**src/rtl/gpio_cmd_decoder.sv**
```systemverilog
// gpio_cmd_decoder
// Front end of the config path. Resynchronises the raw PS GPIO word to the
// fabric clock, turns each rising edge of the software write clock into one
// {addr,data} command, and queues commands in a small show-ahead FIFO that
// feeds the config register bank over a valid/ready port.

module gpio_cmd_decoder #(
  parameter int GPIO_W    = 32,
  parameter int W_CLK_BIT = 24,
  parameter int ADDR_LSB  = 0,
  parameter int ADDR_W    = 16,
  parameter int DATA_LSB  = 16,
  parameter int DATA_W    = 8,
  parameter int FIFO_AW   = 2
) (
  input  logic              clk,
  input  logic              rst,
  input  logic [GPIO_W-1:0] gpio_in,
  output logic              cmd_valid,
  input  logic              cmd_ready,
  output logic [ADDR_W-1:0] cmd_addr,
  output logic [DATA_W-1:0] cmd_data,
  output logic              overflow,
  input  logic              overflow_clr,
  output logic [15:0]       wr_count
);

  localparam int DEPTH = 1 << FIFO_AW;

  typedef struct packed {
    logic [ADDR_W-1:0] addr;
    logic [DATA_W-1:0] data;
  } cmd_t;

  typedef logic [FIFO_AW:0] ptr_t;
  localparam ptr_t        PTR_INC   = ptr_t'(1);
  localparam logic [15:0] COUNT_INC = 16'd1;

  // ---------------------------------------------------------------------------
  // Synchroniser
  // ---------------------------------------------------------------------------
  logic [GPIO_W-1:0] s1;
  logic [GPIO_W-1:0] s2;
  logic              s3;
  // fill[1] is set once s2 holds a real sample of gpio_in rather than its
  // reset value; until then the arm logic must not look at s2.
  logic [1:0]        fill;
  logic              arm;

  // Two-flop resync of the whole word, plus a history flop for the write clock.
  always_ff @(posedge clk or negedge rst) begin
    if (!rst) begin
      s1   <= '0;
      s2   <= '0;
      s3   <= 1'b0;
      fill <= '0;
    end else begin
      // NOTE: non-blocking assignments make s1->s2->s3 a real shift chain;
      // blocking ones would collapse it into a single flop.
      s1   <= gpio_in;
      s2   <= s1;
      s3   <= s2[W_CLK_BIT];
      fill <= {fill[0], 1'b1};
    end
  end

  // Arm once a genuine low level of the write clock has been seen, so a
  // write clock held high through reset never produces a spurious command.
  always_ff @(posedge clk or negedge rst) begin
    if (!rst) begin
      arm <= 1'b0;
    end else if (fill[1] && !s2[W_CLK_BIT]) begin
      arm <= 1'b1;
    end
  end

  logic wclk_rise;
  cmd_t push_cmd;

  assign wclk_rise     = arm & s2[W_CLK_BIT] & ~s3;
  assign push_cmd.addr = s2[ADDR_LSB +: ADDR_W];
  assign push_cmd.data = s2[DATA_LSB +: DATA_W];

  // Bits of the word outside the write clock, address and data fields are
  // carried through the synchroniser but not otherwise used.
  logic unused_gpio_bits;
  assign unused_gpio_bits = ^s2;

  // ---------------------------------------------------------------------------
  // Command FIFO (show-ahead)
  // ---------------------------------------------------------------------------
  cmd_t mem [DEPTH];
  ptr_t wr_ptr;
  ptr_t rd_ptr;
  logic empty;
  logic full;
  logic pop;
  logic push_ok;
  logic push_drop;
  cmd_t head;

  assign empty = (wr_ptr == rd_ptr);
  assign full  = (wr_ptr[FIFO_AW] != rd_ptr[FIFO_AW]) &&
                 (wr_ptr[FIFO_AW-1:0] == rd_ptr[FIFO_AW-1:0]);

  assign pop       = cmd_valid & cmd_ready;
  // A pop in the same cycle frees the head slot, so a push into a full FIFO
  // still lands.
  assign push_ok   = wclk_rise & (~full | pop);
  assign push_drop = wclk_rise & full & ~pop;

  // Storage write.
  // NOTE: the storage array has no reset; stale entries are never visible
  // because the outputs are gated by cmd_valid below, and leaving it
  // unreset lets it map onto plain registers or distributed RAM.
  always_ff @(posedge clk) begin
    if (push_ok) begin
      mem[wr_ptr[FIFO_AW-1:0]] <= push_cmd;
    end
  end

  // Read and write pointers; the extra MSB distinguishes full from empty.
  always_ff @(posedge clk or negedge rst) begin
    if (!rst) begin
      wr_ptr <= '0;
      rd_ptr <= '0;
    end else begin
      if (push_ok) begin
        wr_ptr <= wr_ptr + PTR_INC;
      end
      if (pop) begin
        rd_ptr <= rd_ptr + PTR_INC;
      end
    end
  end

  // Sticky overflow flag; a drop in the same cycle as a clear keeps it set.
  always_ff @(posedge clk or negedge rst) begin
    if (!rst) begin
      overflow <= 1'b0;
    end else if (push_drop) begin
      overflow <= 1'b1;
    end else if (overflow_clr) begin
      overflow <= 1'b0;
    end
  end

  // Count of accepted commands, free-running and wrapping at 16 bits.
  always_ff @(posedge clk or negedge rst) begin
    if (!rst) begin
      wr_count <= '0;
    end else if (push_ok) begin
      wr_count <= wr_count + COUNT_INC;
    end
  end

  // ---------------------------------------------------------------------------
  // Output port
  // ---------------------------------------------------------------------------
  assign head = mem[rd_ptr[FIFO_AW-1:0]];

  // Present the head entry; drive zeros whenever the FIFO is empty.
  always_comb begin
    // NOTE: defaults first so every path assigns every output and no latch
    // is inferred.
    cmd_valid = ~empty;
    cmd_addr  = '0;
    cmd_data  = '0;
    if (!empty) begin
      cmd_addr = head.addr;
      cmd_data = head.data;
    end
  end

endmodule
```
**config.mk**
```make
export PLATFORM = asap7
export DESIGN_NAME = gpio_cmd_decoder
export DESIGN_NICKNAME = d
export VERILOG_FILES = /design/src/rtl/gpio_cmd_decoder.sv
export SDC_FILE = /design/constraint.sdc
export NUM_CORES = 1
export LEC_CHECK = 0
export ABC_AREA = 1
export BUFFER_PORTS_ARGS = -buffer_cell BUFx4_ASAP7_75t_R
export CAP_MARGIN = 25
export CORE_AREA = 1 1 19.1 19.3
export CORNER = BC
export DETAILED_ROUTE_END_ITERATION = 16
export DIE_AREA = 0 0 20.1 20.3
export MAX_ROUTING_LAYER = M5
export PLACE_DENSITY = 0.57
export SLEW_MARGIN = 20
export SYNTH_ARGS = -nofsm -noshare
export SYNTH_HDL_FRONTEND = slang
export SYNTH_SLANG_ARGS = --single-unit
```
**constraint.sdc**
```tcl
# times in ps, capacitances in fF
create_clock -name clk -period 270 [get_ports clk]
set_input_delay 54 -clock clk [delete_from_list [all_inputs] [get_ports clk]]
set_output_delay 54 -clock clk [all_outputs]
set_load 2 [all_outputs]
```
**asap7_excerpts/config.mk**
```make
# From asap7/config.mk (excerpt)
# A value set with ?= is a default, which the design's own settings replace.
export DONT_USE_CELLS          = *x1p*_ASAP7* *xp*_ASAP7*
export DONT_USE_CELLS          += SDF* ICG*
export MIN_ROUTING_LAYER       ?= M2
export MIN_CLK_ROUTING_LAYER   ?= M4
export MAX_ROUTING_LAYER       ?= M7
```
**asap7_excerpts/tech.lef**
```lef
# From asap7/lef/asap7_tech_1x_201209.lef (excerpt)
LAYER M1
  TYPE ROUTING ;
  DIRECTION VERTICAL ;
  PITCH 0.036 ;
  WIDTH 0.018 ;
END M1
LAYER M2
  TYPE ROUTING ;
  DIRECTION HORIZONTAL ;
  WIDTH 0.018 ;
  PITCH 0.045 0.036 ;
END M2
LAYER M3
  TYPE ROUTING ;
  DIRECTION VERTICAL ;
  PITCH 0.036 ;
  WIDTH 0.018 ;
END M3
LAYER M4
  TYPE ROUTING ;
  DIRECTION HORIZONTAL ;
  PITCH 0.048 ;
  WIDTH 0.024 ;
END M4
LAYER M5
  TYPE ROUTING ;
  DIRECTION VERTICAL ;
  PITCH 0.048 ;
  WIDTH 0.024 ;
END M5
LAYER M6
  TYPE ROUTING ;
  DIRECTION HORIZONTAL ;
  PITCH 0.064 ;
  WIDTH 0.032 ;
END M6
LAYER M7
  TYPE ROUTING ;
  DIRECTION VERTICAL ;
  PITCH 0.064 ;
  WIDTH 0.032 ;
  TYPE ROUTING ;
  DIRECTION VERTICAL ;
END M7
# From asap7/lef/asap7sc7p5t_28_R_1x_220121a.lef (excerpt)
SITE asap7sc7p5t
  CLASS CORE ;
  SIZE 0.054 BY 0.270 ;
END asap7sc7p5t
```
**asap7_excerpts/setRC.tcl**
```tcl
# From asap7/setRC.tcl (excerpt)
# kohm/um and fF/um, for estimates until the routed wires are extracted.
set_layer_rc -layer M2 -resistance 4.62311E-02 -capacitance 1.84542E-01
set_layer_rc -layer M3 -resistance 3.63251E-02 -capacitance 1.53955E-01
set_layer_rc -layer M4 -resistance 2.03083E-02 -capacitance 1.89434E-01
set_layer_rc -layer M5 -resistance 1.93005E-02 -capacitance 1.71593E-01
set_layer_rc -layer M6 -resistance 1.18619E-02 -capacitance 1.76146E-01
set_layer_rc -layer M7 -resistance 1.25311E-02 -capacitance 1.47030E-01
set_wire_rc -signal -resistance 3.23151E-02 -capacitance 1.73323E-01
set_wire_rc -clock -resistance 5.13971E-02 -capacitance 1.44549E-01
```
**asap7_excerpts/cells.lib**
```liberty
/* Parts of the Liberty data used for synthesis and timing (excerpt, values as in the source).
   Cells: for some kinds of gate, the type with the most instances after synthesis of the first run.
   Some cells of the worst setup path after synthesis of the first run are included. Delay tables
   are given for some arcs of that path, cut to the rows and columns near its slews and loads. Of an
   arc's conditions, only those that set its delay on the path are kept. All files have the units
   and conditions of the first. Other cells, attributes and tables are omitted. */
/* asap7/lib/NLDM/asap7sc7p5t_AO_RVT_FF_nldm_211120.lib.gz */
library (asap7sc7p5t_AO_RVT_FF_nldm_211120) {
  delay_model : table_lookup;
  capacitive_load_unit (1,ff);
  leakage_power_unit : "1pW";
  time_unit : "1ps";
  voltage_unit : "1V";
  nom_temperature : 0;
  nom_voltage : 0.77;
  operating_conditions (PVT_0P77V_0C) {
    process : 1;
    temperature : 0;
    voltage : 0.77;
  }
  lu_table_template (delay_template_7x7_x1) {
    variable_1 : input_net_transition;
    variable_2 : total_output_net_capacitance;
  }
  cell (AO22x1_ASAP7_75t_R) {
    area : 0.13122;
    pin (Y) {
      direction : output;
      function : "(A1 * A2) + (B1 * B2)";
      timing () {
        related_pin : "B1";
        timing_sense : positive_unate;
        timing_type : combinational;
        when : "(!A1 * A2 * B2)";
        cell_fall (delay_template_7x7_x1) {
          index_1 ("5, 10, 20");
          index_2 ("0.72, 1.44");
          values ( \
            "17.9028, 20.2715", \
            "19.3033, 21.6672", \
            "22.463, 24.8038" \
          );
        }
      }
    }
    pin (A1) {
      direction : input;
      capacitance : 0.415121;
      rise_capacitance : 0.415121;
      fall_capacitance : 0.414887;
    }
    pin (A2) {
      direction : input;
      capacitance : 0.451093;
      rise_capacitance : 0.445555;
      fall_capacitance : 0.451093;
    }
    pin (B1) {
      direction : input;
      capacitance : 0.439486;
      rise_capacitance : 0.439486;
      fall_capacitance : 0.434294;
    }
    pin (B2) {
      direction : input;
      capacitance : 0.466129;
      rise_capacitance : 0.466129;
      fall_capacitance : 0.465552;
    }
  }
}
/* asap7/lib/NLDM/asap7sc7p5t_INVBUF_RVT_FF_nldm_220122.lib.gz */
library (asap7sc7p5t_INVBUF_RVT_FF_nldm_211120) {
  lu_table_template (delay_template_7x7_x1) {
    variable_1 : input_net_transition;
    variable_2 : total_output_net_capacitance;
  }
  cell (BUFx2_ASAP7_75t_R) {
    area : 0.0729;
    pin (Y) {
      direction : output;
      function : "A";
      timing () {
        related_pin : "A";
        timing_sense : positive_unate;
        timing_type : combinational;
        cell_fall (delay_template_7x7_x1) {
          index_1 ("20, 40");
          index_2 ("2.88, 5.76, 11.52");
          values ( \
            "20.3794, 24.1683, 31.066", \
            "25.2633, 29.1814, 36.1697" \
          );
        }
      }
    }
    pin (A) {
      direction : input;
      capacitance : 0.577042;
      rise_capacitance : 0.577042;
      fall_capacitance : 0.576706;
    }
  }
  cell (INVx1_ASAP7_75t_R) {
    area : 0.04374;
    leakage_power () {
      value : 32.6162;
    }
    pin (Y) {
      direction : output;
      function : "!A";
    }
    pin (A) {
      direction : input;
      capacitance : 0.683716;
      rise_capacitance : 0.683678;
      fall_capacitance : 0.683716;
    }
  }
  cell (INVx2_ASAP7_75t_R) {
    area : 0.05832;
    pin (Y) {
      direction : output;
      function : "!A";
      timing () {
        related_pin : "A";
        timing_sense : negative_unate;
        timing_type : combinational;
        cell_rise (delay_template_7x7_x1) {
          index_1 ("20, 40");
          index_2 ("1.44, 2.88, 5.76, 11.52");
          values ( \
            "8.25895, 11.2629, 15.8389, 23.4689", \
            "10.978, 14.9511, 21.1601, 30.3434" \
          );
        }
      }
    }
    pin (A) {
      direction : input;
      capacitance : 1.32045;
      rise_capacitance : 1.31949;
      fall_capacitance : 1.32045;
    }
  }
}
/* asap7/lib/NLDM/asap7sc7p5t_OA_RVT_FF_nldm_211120.lib.gz */
library (asap7sc7p5t_OA_RVT_FF_nldm_211120) {
  lu_table_template (delay_template_7x7_x1) {
    variable_1 : input_net_transition;
    variable_2 : total_output_net_capacitance;
  }
  cell (OA21x2_ASAP7_75t_R) {
    area : 0.10206;
    pin (Y) {
      direction : output;
      function : "(A1 * B) + (A2 * B)";
      timing () {
        related_pin : "A2";
        timing_sense : positive_unate;
        timing_type : combinational;
        cell_fall (delay_template_7x7_x1) {
          index_1 ("5, 10, 20");
          index_2 ("1.44, 2.88");
          values ( \
            "16.8908, 19.3758", \
            "18.2879, 20.7219", \
            "21.2878, 23.7336" \
          );
        }
      }
    }
    pin (A1) {
      direction : input;
      capacitance : 0.618357;
      rise_capacitance : 0.61012;
      fall_capacitance : 0.618357;
    }
    pin (A2) {
      direction : input;
      capacitance : 0.64849;
      rise_capacitance : 0.64849;
      fall_capacitance : 0.648421;
    }
    pin (B) {
      direction : input;
      capacitance : 0.636321;
      rise_capacitance : 0.636321;
      fall_capacitance : 0.629252;
    }
  }
  cell (OAI21x1_ASAP7_75t_R) {
    area : 0.11664;
    leakage_power () {
      value : 91.5746;
    }
    pin (Y) {
      direction : output;
      function : "(!A1 * !A2) + (!B)";
    }
    pin (A1) {
      direction : input;
      capacitance : 1.23921;
      rise_capacitance : 1.23921;
      fall_capacitance : 1.22492;
    }
    pin (A2) {
      direction : input;
      capacitance : 1.07892;
      rise_capacitance : 1.07761;
      fall_capacitance : 1.07892;
    }
    pin (B) {
      direction : input;
      capacitance : 1.37889;
      rise_capacitance : 1.37827;
      fall_capacitance : 1.37889;
    }
  }
}
/* asap7/lib/NLDM/asap7sc7p5t_SIMPLE_RVT_FF_nldm_211120.lib.gz */
library (asap7sc7p5t_SIMPLE_RVT_FF_nldm_250407) {
  lu_table_template (delay_template_7x7) {
    variable_1 : input_net_transition;
    variable_2 : total_output_net_capacitance;
  }
  cell (NAND2x1_ASAP7_75t_R) {
    area : 0.08748;
    cell_leakage_power : 73.0228;
    leakage_power () {
      value : 73.0228;
    }
    pin (Y) {
      direction : output;
      function : "(!A) + (!B)";
    }
    pin (A) {
      direction : input;
      capacitance : 1.07898;
      rise_capacitance : 1.07898;
      fall_capacitance : 1.04531;
    }
    pin (B) {
      direction : input;
      capacitance : 1.08055;
      rise_capacitance : 1.07894;
      fall_capacitance : 1.08055;
    }
  }
  cell (NOR2x1_ASAP7_75t_R) {
    area : 0.08748;
    pin (Y) {
      direction : output;
      function : "(!A * !B)";
      timing () {
        related_pin : "B";
        timing_sense : negative_unate;
        timing_type : combinational;
        cell_fall (delay_template_7x7) {
          index_1 ("5, 10, 20");
          index_2 ("2.88, 5.76, 11.52");
          values ( \
            "11.061, 17.8188, 31.1867", \
            "12.5792, 19.3799, 32.7821", \
            "15.6103, 22.5113, 35.9617" \
          );
        }
      }
    }
    pin (A) {
      direction : input;
      capacitance : 1.08944;
      rise_capacitance : 1.05275;
      fall_capacitance : 1.08944;
    }
    pin (B) {
      direction : input;
      capacitance : 1.10419;
      rise_capacitance : 1.10419;
      fall_capacitance : 1.10223;
    }
  }
}
```
* Use of the excerpt's cells after synthesis of the first run
** Cells by type
- INVx1 :: number 184, area 8.048 sq um
- NAND2x1 :: number 127, area 11.110 sq um
- OAI21x1 :: number 103, area 12.014 sq um
- OA21x2 :: number 73, area 7.450 sq um
- NOR2x1 :: number 36, area 3.149 sq um
- BUFx2 :: number 36, area 2.624 sq um
- AO22x1 :: number 24, area 3.149 sq um
- INVx2 :: number 4, area 0.233 sq um
- other types (18) :: number 335, area 81.079 sq um
- all cells :: number 922, area 128.858 sq um

* Cell delays on the worst setup path before layout of the first run
Ideal clock, no wire load.
** Start of the path
- Path kind :: reg-to-output
- Clock arrival at the launching flip-flop :: 0.0 ps
** Arcs
- DFFASRHQNx1 :: arc CLK to QN, transitions rise to fall, input transition 0.0 ps, load 3.95 fF, cell delay 48.8 ps
- BUFx2 :: arc A to Y, transitions fall to fall, input transition 31.9 ps, load 7.45 fF, cell delay 29.2 ps
- INVx2 :: arc A to Y, transitions fall to rise, input transition 21.9 ps, load 4.85 fF, cell delay 14.8 ps
- NOR2x1 :: arc B to Y, transitions rise to fall, input transition 19.1 ps, load 2.89 fF, cell delay 15.4 ps
- BUFx2 :: arc A to Y, transitions fall to fall, input transition 21.7 ps, load 4.34 fF, cell delay 22.7 ps
- AO22x1 :: arc B1 to Y, transitions fall to fall, input transition 14.2 ps, load 0.65 fF, cell delay 20.4 ps
- OA21x2 :: arc A2 to Y, transitions fall to fall, input transition 7.9 ps, load 2.00 fF, cell delay 18.7 ps
** At the end point
- Arrival time :: 170.0 ps
- Data required time :: 216.0 ps
- Path slack :: 46.0 ps

==> results of run 1 <==
[layer usage]
| metal | GRT usage | wire (um) | up-vias |
|---|---|---|---|
| M7 | - | 0 | - |
| M6 | - | 0 | 0 |
| M5 | 0.01521 | 43 | 0 |
| M4 | 0.01937 | 126 | 48 |
| M3 | 0.1512 | 1189 | 256 |
| M2 | 0.1709 | 1011 | 4317 |
| M1 | - | - | 3135 |
[per-stage QoR]
step                cells  hold WS [ps]  power (mW)  worst slack (ps)
global route         1242        0.4294       5.371            -29.06
CTS                  1238         1.667       5.140            -22.00
finish               1242         5.014       5.176            -18.87
floorplan             999         30.83       3.625             46.04
detailed placement   1175         31.09       4.213             32.08
global placement     1175         31.01       4.203             33.96
[power by group through the flow]
stage               logic, mW  clock network, mW  registers (mW)
floorplan                2.06                  0            1.57
global placement         2.62                  0            1.58
detailed placement       2.63                  0            1.58
CTS                      2.73              0.858            1.55
global route             2.92              0.884            1.56
finish                   2.79              0.839            1.55
[sequential cells by signal (all words and copies together), names as in the netlist, 2 cells and up]
name      cells
mem          96
rd_ptr        3
s2           25
fill          2
wr_ptr        3
wr_count     16
s1           25
[logic make-up (layout without fill, tap and decap cells)]
logic type,count (synthesis),after routing,synth area share
XOR/XNOR,15,15,0.01912
flip-flops,173,173,0.4438
AND/OR/NAND/NOR,273,273,0.2438
other,1,78,0.0003394
buffers and inverters,245,354,0.1041
AO/OA/AOI/OAI,215,215,0.1888
[Yosys cell counts, drive strengths merged]
| cell type | count |
|---|---|
| AO21 | 1 |
| XNOR2 | 5 |
| NAND3 | 96 |
| AO22 | 24 |
| OAI21 | 103 |
| NOR2 | 39 |
| AND3 | 1 |
| NAND2 | 127 |
| INV | 188 |
| TIEHI | 1 |
| AND2 | 5 |
| AO32 | 1 |
| OA21 | 73 |
| DFFHQN | 96 |
| DFFASRHQN | 77 |
| BUF | 57 |
| NOR3 | 5 |
| AOI21 | 13 |
| XOR2 | 10 |
[timing repair]
action                                 in CTS  in global routing
cloned                                      1                  0
hold buffers                               25                  3
setup buffers                               5                  1
endpoints found under the hold margin      25                  3
gates resized for setup                    17                 29
setup endpoints to repair                  25                 25
pin swaps                                   1                  1
[layout make-up]
cell class / count / area, sq um / area share
clock buffer: 21 / 4.126 / 0.02731
sequential: 173 / 57.18 / 0.3785
multi-input combinational: 503 / 58.28 / 0.3857
inverter: 188 / 8.281 / 0.05481
tap: 134 / 3.907 / 0.02586
tie: 78 / 3.412 / 0.02258
clock inverter: 11 / 0.9769 / 0.006465
timing repair buffer: 134 / 14.93 / 0.09881
[worst paths after layout]
check / startpoint / to / slack (ps) / cells after the start
worst max-delay path: rd_ptr[1]$_DFFE_PN0P_ / cmd_addr[2] / -19 / 6
max in group asynchronous: rst / s2[3]$_DFF_PN0_ / 207 / 1
min in group asynchronous: rst / wr_count[9]$_DFFE_PN0P_ / 13 / 1
worst max register to register: rd_ptr[1]$_DFFE_PN0P_ / wr_count[0]$_DFFE_PN0P_ / 12 / 7
worst min register to register: s1[22]$_DFF_PN0_ / s2[22]$_DFF_PN0_ / 28 / 1
worst min-delay path: gpio_in[0] / s1[0]$_DFF_PN0_ / 5 / 2
==> impl_metrics.env, run 1 <==
export IMPL_cts_htree_levels=4
export IMPL_num_fill_cells=1726
export IMPL_synth_sequential_area_ratio=0.4438
export IMPL_placed_area_sq_um=142.2
export IMPL_fin_ws_ps=-18.87
export IMPL_synth_top_area_cell="DFFASRHQNx1"
export IMPL_synthesis_instances=922
export IMPL_min_path_type="input pin to flop"
export IMPL_synthToLayoutAreaGrowth_pct=17.26
export IMPL_pwr_share_seq=0.299
export IMPL_p_clk_frac=0.162
export IMPL_fin_skew_ps=4.826
export IMPL_drive_gt1_frac=0.2374
export IMPL_clock_root_buffer="BUFx4"
export IMPL_rsz_0062_raised_after_global_routing="yes"
export IMPL_transition_time_of_the_tightest_slew_check_pin_ps=168.0
export IMPL_crit_path_max_incr_delay_ps=55
export IMPL_tritoncts="built"
export IMPL_critPathArrivalTime_ps=235
export IMPL_layout_commonest_cell="INVx1"
export IMPL_fin_crit_sh=1.070
export IMPL_yosysWarningCount=1
export IMPL_report_final_setup_viol=24
export IMPL_final_area_sq_um=151.1
export IMPL_finish_utilization=0.4631
export IMPL_grt_overflow=0
export IMPL_layout_common_cells="INVx1, NAND2x1, OAI21x1, NAND3x1, DFFHQNx1"
export IMPL_synth_cell_type_count=26
export IMPL_avgViaCountPerCell=6.245
export IMPL_total_switching_power_mw=2.010
export IMPL_status="complete, but fails checks"
export IMPL_ctsLongestPathBuffers=2
export IMPL_switching_share=0.3883
export IMPL_highest_attainable_clock_frequency_ghz=3.462
export IMPL_worst_path_dominant_cell_family="flip-flops"
export IMPL_syn_cell_area_sq_um=128.9
export IMPL_timing_max_transition_violations_final=0
export IMPL_netlist_top_cells_area="DFFASRHQNx1, DFFHQNx1, NAND3x1"
export IMPL_grt_max_degree=78
export IMPL_initial_utilization=0.3949
export IMPL_dieArea_sq_um=408.0
export IMPL_vias_after_detailed_routing=7756
export IMPL_period_minus_slack_ps=288.9
export IMPL_worst_ir_drop_vdd_mv=11.43
export IMPL_drv_cap=0
export IMPL_routed_wire_length_per_instance_um=1.908
export IMPL_globalplace_congestion=0.5659
export IMPL_leakage_power_nw=81.42
export IMPL_cts_num_sinks=173
export IMPL_chipWidth_um=20.10
export IMPL_critical_path_cell_chain="XOR2x1 -> NOR2x1 -> NAND2x1 -> BUFx10 -> OA21x2 -> BUFx4"
export IMPL_grt_pass1_vias=7364
export IMPL_detailedPlacementHpwl_um=1463
export IMPL_worst_setup_path_end_kind="output pin"
export IMPL_failed_checks="setup timing"
export IMPL_worst_skew_pair_late_latency_ps=64
export IMPL_critPathKind="flop to output pin"
export IMPL_required_ps=216
export IMPL_route_final_wire_length_um=2370
export IMPL_first_pass_grt_wire_length_um=3741
export IMPL_worst_setup_path_start_kind="flop"
export IMPL_slew_headroom=0.4750
export IMPL_combPwrFrac=0.539
export IMPL_num_nets_final=1131
export IMPL_detail_route_first_pass_iterations=4
export IMPL_top_level_ports=78
export IMPL_crit_slowest_cell="DFFASRHQNx1"
export IMPL_power_per_cell_area_mw_per_mm2=34260
export IMPL_drt_iter0_drc=86
export IMPL_synthesis_area_per_instance_sq_um=0.1398
export IMPL_final_setup_tns_ps=-352.5
export IMPL_diodes=0
export IMPL_worst_path_max_fanout=27
export IMPL_p_int_mw=3.166
export IMPL_fp_row_count=67
export IMPL_post_route_drc_count=0
export IMPL_global_router_s_overall_resource_usage=0.09560
export IMPL_postRouteAntennaNets=0
export IMPL_yosysTopAreaCellShare=0.2265
export IMPL_inserted_clock_buffers=17
export IMPL_cts_clk_slew_worst_paths_ps=13
export IMPL_finalHoldViolCount=0
export IMPL_die_height_um=20.30
export IMPL_ys_ff_latch=173
export IMPL_placement_io_buffers=70
export IMPL_worst_path_buf_inv=2
export IMPL_placeableCoreArea_sq_um=326.3
Note: power is estimated with default switching activity, not from simulation.
==> inputs of run 2 (changes only) <==
==> constraint.sdc (replaced) <==
# times in ps, capacitances in fF
create_clock -name clk -period 370 [get_ports clk]
set_input_delay 74 -clock clk [delete_from_list [all_inputs] [get_ports clk]]
set_output_delay 74 -clock clk [all_outputs]
set_load 2 [all_outputs]
==> run 2 against run 1 <==
Net effect:
- the run now ends clean
- sequential power down 25%
- final area is 2.8% lower
- largest power group unchanged
- via count is 1.5% lower
- hold slack better by 7.3 ps
- register-to-register slack better by 64 ps
- routed wire length fell by 2.2%
- clock power down 16%
- non-clock buffer count fell by 44
- critical path depth unchanged
- critical path type unchanged
- count of clock-buffer cells in the layout increased by 1
==> impl_metrics.env, run 2 (same netlist as run 1, synthesis figures left out) <==
export IMPL_status="finished, final reports clean"
export IMPL_sequential_cell_area_sq_um=57.18
export IMPL_global_router_s_overall_resource_usage=0.09323
export IMPL_num_fill_cells=1679
export IMPL_crit_path_max_incr_delay_ps=78
export IMPL_worst_skew_pair_late_latency_ps=64
export IMPL_cts_htree_levels=4
export IMPL_critical_path_cell_chain="XOR2x1 -> NOR2x1 -> NAND2x1 -> BUFx3 -> OA21x2 -> BUFx4"
export IMPL_worst_path_max_fanout=27
export IMPL_vias_after_detailed_routing=7638
export IMPL_critPathArrivalTime_ps=283
export IMPL_synthToLayoutAreaGrowth_pct=13.92
export IMPL_finalHoldViolCount=0
export IMPL_route_top_layer_used="M5"
export IMPL_wl_m2_um=990
export IMPL_slew_headroom=0.4082
export IMPL_num_nets_final=1087
export IMPL_top_level_ports=78
export IMPL_die_height_um=20.30
export IMPL_critPathKind="flop to output pin"
export IMPL_first_pass_grt_wire_length_um=3688
export IMPL_detail_route_first_pass_iterations=4
export IMPL_multi_input_area_sq_um=58.28
export IMPL_highest_attainable_clock_frequency_ghz=2.802
export IMPL_postRouteAntennaNets=0
export IMPL_design_power_total_mw=3.688
export IMPL_p_int_mw=2.253
export IMPL_placed_area_sq_um=140.1
export IMPL_route_final_wire_length_um=2317
export IMPL_avgViaCountPerCell=6.376
export IMPL_worst_setup_path_end_kind="output pin"
export IMPL_drive_gt1_frac=0.2058
export IMPL_transition_time_of_the_tightest_slew_check_pin_ps=189.4
export IMPL_fp_row_count=67
export IMPL_clock_root_buffer="BUFx4"
export IMPL_post_placement_worst_setup_slack_ps=67.99
export IMPL_fin_crit_sh=0.9647
export IMPL_total_switching_power_mw=1.435
export IMPL_switching_share=0.3891
export IMPL_power_per_cell_area_mw_per_mm2=25120
export IMPL_dieArea_sq_um=408.0
export IMPL_detailedPlacementHpwl_um=1429
export IMPL_report_final_setup_viol=0
export IMPL_tritoncts="built"
export IMPL_dr_wl_m3_um=1155
export IMPL_final_setup_tns_ps=0
export IMPL_worst_setup_path_start_kind="flop"
export IMPL_chipWidth_um=20.10
export IMPL_crit_slowest_cell="DFFASRHQNx1"
export IMPL_grt_pass1_vias=7177
export IMPL_final_area_sq_um=146.8
export IMPL_period_minus_slack_ps=356.9
export IMPL_post_route_drc_count=0
export IMPL_largest_register_ff_count=96
export IMPL_holdBufCountCts=0
export IMPL_layout_commonest_cell="INVx1"
export IMPL_cts_repair_timing_setup_buffer_count=0
export IMPL_pwr_share_seq=0.314
export IMPL_worstHoldPathCells=1
export IMPL_leakage_power_nw=76.53
export IMPL_inserted_clock_buffers=17
export IMPL_layout_common_cells="INVx1, NAND2x1, OAI21x1, NAND3x1, DFFHQNx1"
export IMPL_fin_skew_ps=4.292
export IMPL_ctsLongestPathBuffers=2
export IMPL_ctsResizeCount=1
export IMPL_route_m4_wl_um=116
export IMPL_initial_utilization=0.3949
export IMPL_worst_ir_drop_vdd_mv=8.594
export IMPL_combPwrFrac=0.495
export IMPL_timing_max_transition_violations_final=0
export IMPL_drv_cap=0
export IMPL_required_ps=296
export IMPL_cts_clk_slew_worst_paths_ps=15
export IMPL_p_clk_frac=0.191
export IMPL_routed_wire_length_per_instance_um=1.934
export IMPL_min_path_type="input pin to flop"
export IMPL_grt_overflow=0
export IMPL_globalplace_congestion=0.5540
export IMPL_fin_ws_ps=13.06
export IMPL_cts_num_sinks=173
export IMPL_hold_slack_ps=12.27
export IMPL_rsz_0062_raised_after_global_routing="no"
export IMPL_grt_max_degree=78
export IMPL_diodes=0
export IMPL_placement_io_buffers=70
export IMPL_placeableCoreArea_sq_um=326.3
export IMPL_r2r_worst_path_cells=7
export IMPL_drt_iter0_drc=152
[run 2: routing by layer]
metal / GRT usage / vias to the layer above
M7: - / -
M6: - / 0
M4: 0.01975 / 53
M2: 0.1622 / 4311
M3: 0.1490 / 227
M5: 0.01702 / 0
M1: - / 3047
[run 2: final cells by class]
cell class | count | share of cell area
clock buffers | 22 | 0.03367
tie cells | 78 | 0.02324
clock inverters | 10 | 0.01132
repair buffers | 90 | 0.06218
well taps | 134 | 0.02662
inverters | 188 | 0.05642
flip-flops and latches | 173 | 0.3896
multi-input cells | 503 | 0.3970
[run 2: through the flow]
stage	instances	util
final	1198	0.4499
after global routing	1198	0.4499
after CTS	1198	0.4499
after detailed placement	1166	0.4295
after global placement	1166	0.4295
after floorplan	999	-
[run 2: worst max-delay path: cells and delay by family (launching register included)]
family	cells	cell delay [ps]
AOI/OAI and AO/OA	1	23
xor gates and xnor gates	1	33
buffers and inverters	2	47
DFF	1	78
and+or+nand+nor	2	27
[run 2: power groups by stage]
| stage | combinational (mW) | clock (mW) | sequential, mW |
|---|---|---|---|
| after floorplan | 1.50 | 0 | 1.14 |
| after global placement | 1.84 | 0 | 1.18 |
| after detailed placement | 1.84 | 0 | 1.18 |
| after CTS | 1.85 | 0.716 | 1.16 |
| after global routing | 1.92 | 0.736 | 1.17 |
| final | 1.83 | 0.705 | 1.16 |
[run 2: path summary, 6_finish.rpt]
kind / startpoint / endpoint / slack [ps]
worst max register to register: rd_ptr[0]$_DFFE_PN0P_ / mem[3][14]$_DFFE_PP_ / 77
worst min register to register: s1[13]$_DFF_PN0_ / s2[13]$_DFF_PN0_ / 28
max in group asynchronous: rst / s2[2]$_DFF_PN0_ / 280
min in group asynchronous: rst / wr_count[8]$_DFFE_PN0P_ / 32
worst min-delay path: gpio_in[16] / s1[16]$_DFF_PN0_ / 12
worst max-delay path: rd_ptr[1]$_DFFE_PN0P_ / cmd_data[7] / 13
==> inputs of run 3 (changes only) <==
--- a/config.mk
+++ b/config.mk
@@ -8,12 +8,12 @@
 export ABC_AREA = 1
 export BUFFER_PORTS_ARGS = -buffer_cell BUFx4_ASAP7_75t_R
 export CAP_MARGIN = 25
-export CORE_AREA = 1 1 19.1 19.3
+export CORE_AREA = 1 1 17.2 17.4
 export CORNER = BC
 export DETAILED_ROUTE_END_ITERATION = 16
-export DIE_AREA = 0 0 20.1 20.3
+export DIE_AREA = 0 0 18.2 18.4
 export MAX_ROUTING_LAYER = M5
-export PLACE_DENSITY = 0.57
+export PLACE_DENSITY = 0.69
 export SLEW_MARGIN = 20
 export SYNTH_ARGS = -nofsm -noshare
 export SYNTH_HDL_FRONTEND = slang
==> run 3 against run 2 <==
Net effect:
- final cell count down 0.58%
- fmax is 1.1% higher
- non-clock buffer count increased by 8
- highest routed layer unchanged
- count of clock-buffer cells in the layout decreased by 2
- combinational power increased by 3%
- critical path depth unchanged
- via count grew 0.45%
- global-route usage is 1.5 points higher
- sequential share of layout area is essentially flat
- routed wire length is 4.1% lower
- hold slack improved by 0.20 ps
- setup slack improved by 3.9 ps
==> impl_metrics.env, run 3 (same netlist as run 1, synthesis figures left out) <==
export IMPL_worst_ir_drop_vdd_mv=9.908
export IMPL_slew_headroom=0.4864
export IMPL_avgViaCountPerCell=6.442
export IMPL_cts_clk_slew_worst_paths_ps=15
export IMPL_worst_skew_pair_late_latency_ps=64
export IMPL_inserted_clock_buffers=17
export IMPL_p_int_mw=2.226
export IMPL_leakage_power_nw=77.34
export IMPL_final_setup_tns_ps=0
export IMPL_placeableCoreArea_sq_um=261.6
export IMPL_drt_iter0_drc=104
export IMPL_largest_register_ff_count=96
export IMPL_layout_common_cells="INVx1, NAND2x1, OAI21x1, NAND3x1, DFFHQNx1"
export IMPL_power_per_cell_area_mw_per_mm2=24970
export IMPL_worst_setup_path_start_kind="flop"
export IMPL_grt_pass1_vias=7381
export IMPL_switching_share=0.3927
export IMPL_clock_root_buffer="BUFx4"
export IMPL_synthToLayoutAreaGrowth_pct=13.94
export IMPL_critPathArrivalTime_ps=279
export IMPL_finish_utilization=0.5613
export IMPL_route_final_wire_length_um=2222
export IMPL_cts_repair_timing_setup_buffer_count=0
export IMPL_die_height_um=18.40
export IMPL_top_level_ports=78
export IMPL_ctsResizeCount=0
export IMPL_placed_area_sq_um=140.3
export IMPL_finalHoldViolCount=0
export IMPL_hold_slack_ps=12.47
export IMPL_dieArea_sq_um=334.9
export IMPL_pwr_share_seq=0.308
export IMPL_report_final_setup_viol=0
export IMPL_status="finished, final reports clean"
export IMPL_globalplace_congestion=0.5607
export IMPL_placement_io_buffers=70
export IMPL_detailedPlacementHpwl_um=1384
export IMPL_cts_num_sinks=173
export IMPL_vias_after_detailed_routing=7672
export IMPL_worst_path_max_fanout=24
export IMPL_fp_row_count=60
export IMPL_postRouteAntennaNets=0
export IMPL_timing_max_transition_violations_final=0
export IMPL_worst_setup_path_end_kind="output pin"
export IMPL_cts_htree_levels=4
export IMPL_drv_cap=0
export IMPL_fin_skew_ps=4.503
export IMPL_total_switching_power_mw=1.440
export IMPL_min_path_type="input pin to flop"
export IMPL_highest_attainable_clock_frequency_ghz=2.833
export IMPL_diodes=0
export IMPL_global_router_s_overall_resource_usage=0.1081
export IMPL_grt_max_degree=78
export IMPL_layout_commonest_cell="INVx1"
export IMPL_ctsLongestPathBuffers=2
export IMPL_routed_wire_length_per_instance_um=1.866
export IMPL_holdBufCountCts=0
export IMPL_tritoncts="built"
export IMPL_rsz_0062_raised_after_global_routing="no"
export IMPL_critPathKind="flop to output pin"
export IMPL_transition_time_of_the_tightest_slew_check_pin_ps=164.4
export IMPL_combPwrFrac=0.514
export IMPL_initial_utilization=0.4926
export IMPL_detail_route_first_pass_iterations=3
export IMPL_num_nets_final=1095
export IMPL_first_pass_grt_wire_length_um=3559
export IMPL_grt_overflow=0
export IMPL_post_route_drc_count=0
export IMPL_fin_crit_sh=0.9541
export IMPL_p_clk_frac=0.178
export IMPL_period_minus_slack_ps=353.0
export IMPL_drive_gt1_frac=0.2101
export IMPL_final_area_sq_um=146.8
export IMPL_chipWidth_um=18.20
export IMPL_required_ps=296
export IMPL_design_power_total_mw=3.666
==> run 3: cell types whose count changed in the layout (fill, tap and decap cells not counted), sizes merged <==
cell | before | now
BUF | 112 | 118
CKINVDC | 3 | 2
INV | 195 | 197
==> run 3: worst paths after layout <==
path                                              to  cells after the start  slack, ps                  start
max in group asynchronous            s1[2]$_DFF_PN0_                      2        275                    rst
worst min register to register       s2[9]$_DFF_PN0_                      1         28        s1[9]$_DFF_PN0_
worst max register to register  mem[0][12]$_DFFE_PP_                      7        129  rd_ptr[0]$_DFFE_PN0P_
worst max-delay path                     cmd_addr[9]                      6         17  rd_ptr[0]$_DFFE_PN0P_
worst min-delay path                s1[20]$_DFF_PN0_                      1         12            gpio_in[20]
min in group asynchronous            s2[5]$_DFF_PN0_                      1         17                    rst
==> run 3: power by group through the flow <==
stage / logic (mW) / registers [mW] / clock network [mW]
6_report: 1.89 / 1.13 / 0.652
5_1_grt: 1.97 / 1.14 / 0.677
3_3_place_gp: 1.87 / 1.15 / 0
4_1_cts: 1.88 / 1.14 / 0.660
3_5_place_dp: 1.88 / 1.16 / 0
2_1_floorplan: 1.50 / 1.14 / 0
==> run 3: critical path, cell delays in order, from the launching register on <==
cell and delay (ps):
DFFASRHQNx1 43, BUFx3 31, INVx2 12, NOR2x1 50, AO22x1 38, OA21x2 19, BUFx4 20
==> run 3: final cells by class <==
cell class | count | area [sq um]
Tap cell | 120 | 3.499
Tie cell | 78 | 3.412
Fill cell | 1440 | 114.7
Sequential cell | 173 | 57.18
Clock inverter | 11 | 1.560
Clock buffer | 20 | 4.316
Timing Repair Buffer | 98 | 10.35
Inverter | 188 | 8.281
Multi-Input combinational cell | 503 | 58.22
==> run 3: layer usage <==
metal | track usage | up-vias | routed length, um
M7 | - | - | 0
M6 | - | 0 | 0
M5 | 0.01949 | 0 | 47
M4 | 0.01858 | 58 | 138
M3 | 0.1724 | 278 | 1130
M2 | 0.1939 | 4273 | 905
M1 | - | 3063 | -
==> run 3: through the flow <==
stage,instances,worst slack [ps]
final,1191,16.99
after global routing,1191,2.992
after CTS,1187,7.468
after detailed placement,1156,75.92
after global placement,1156,77.28
after floorplan,999,126.0
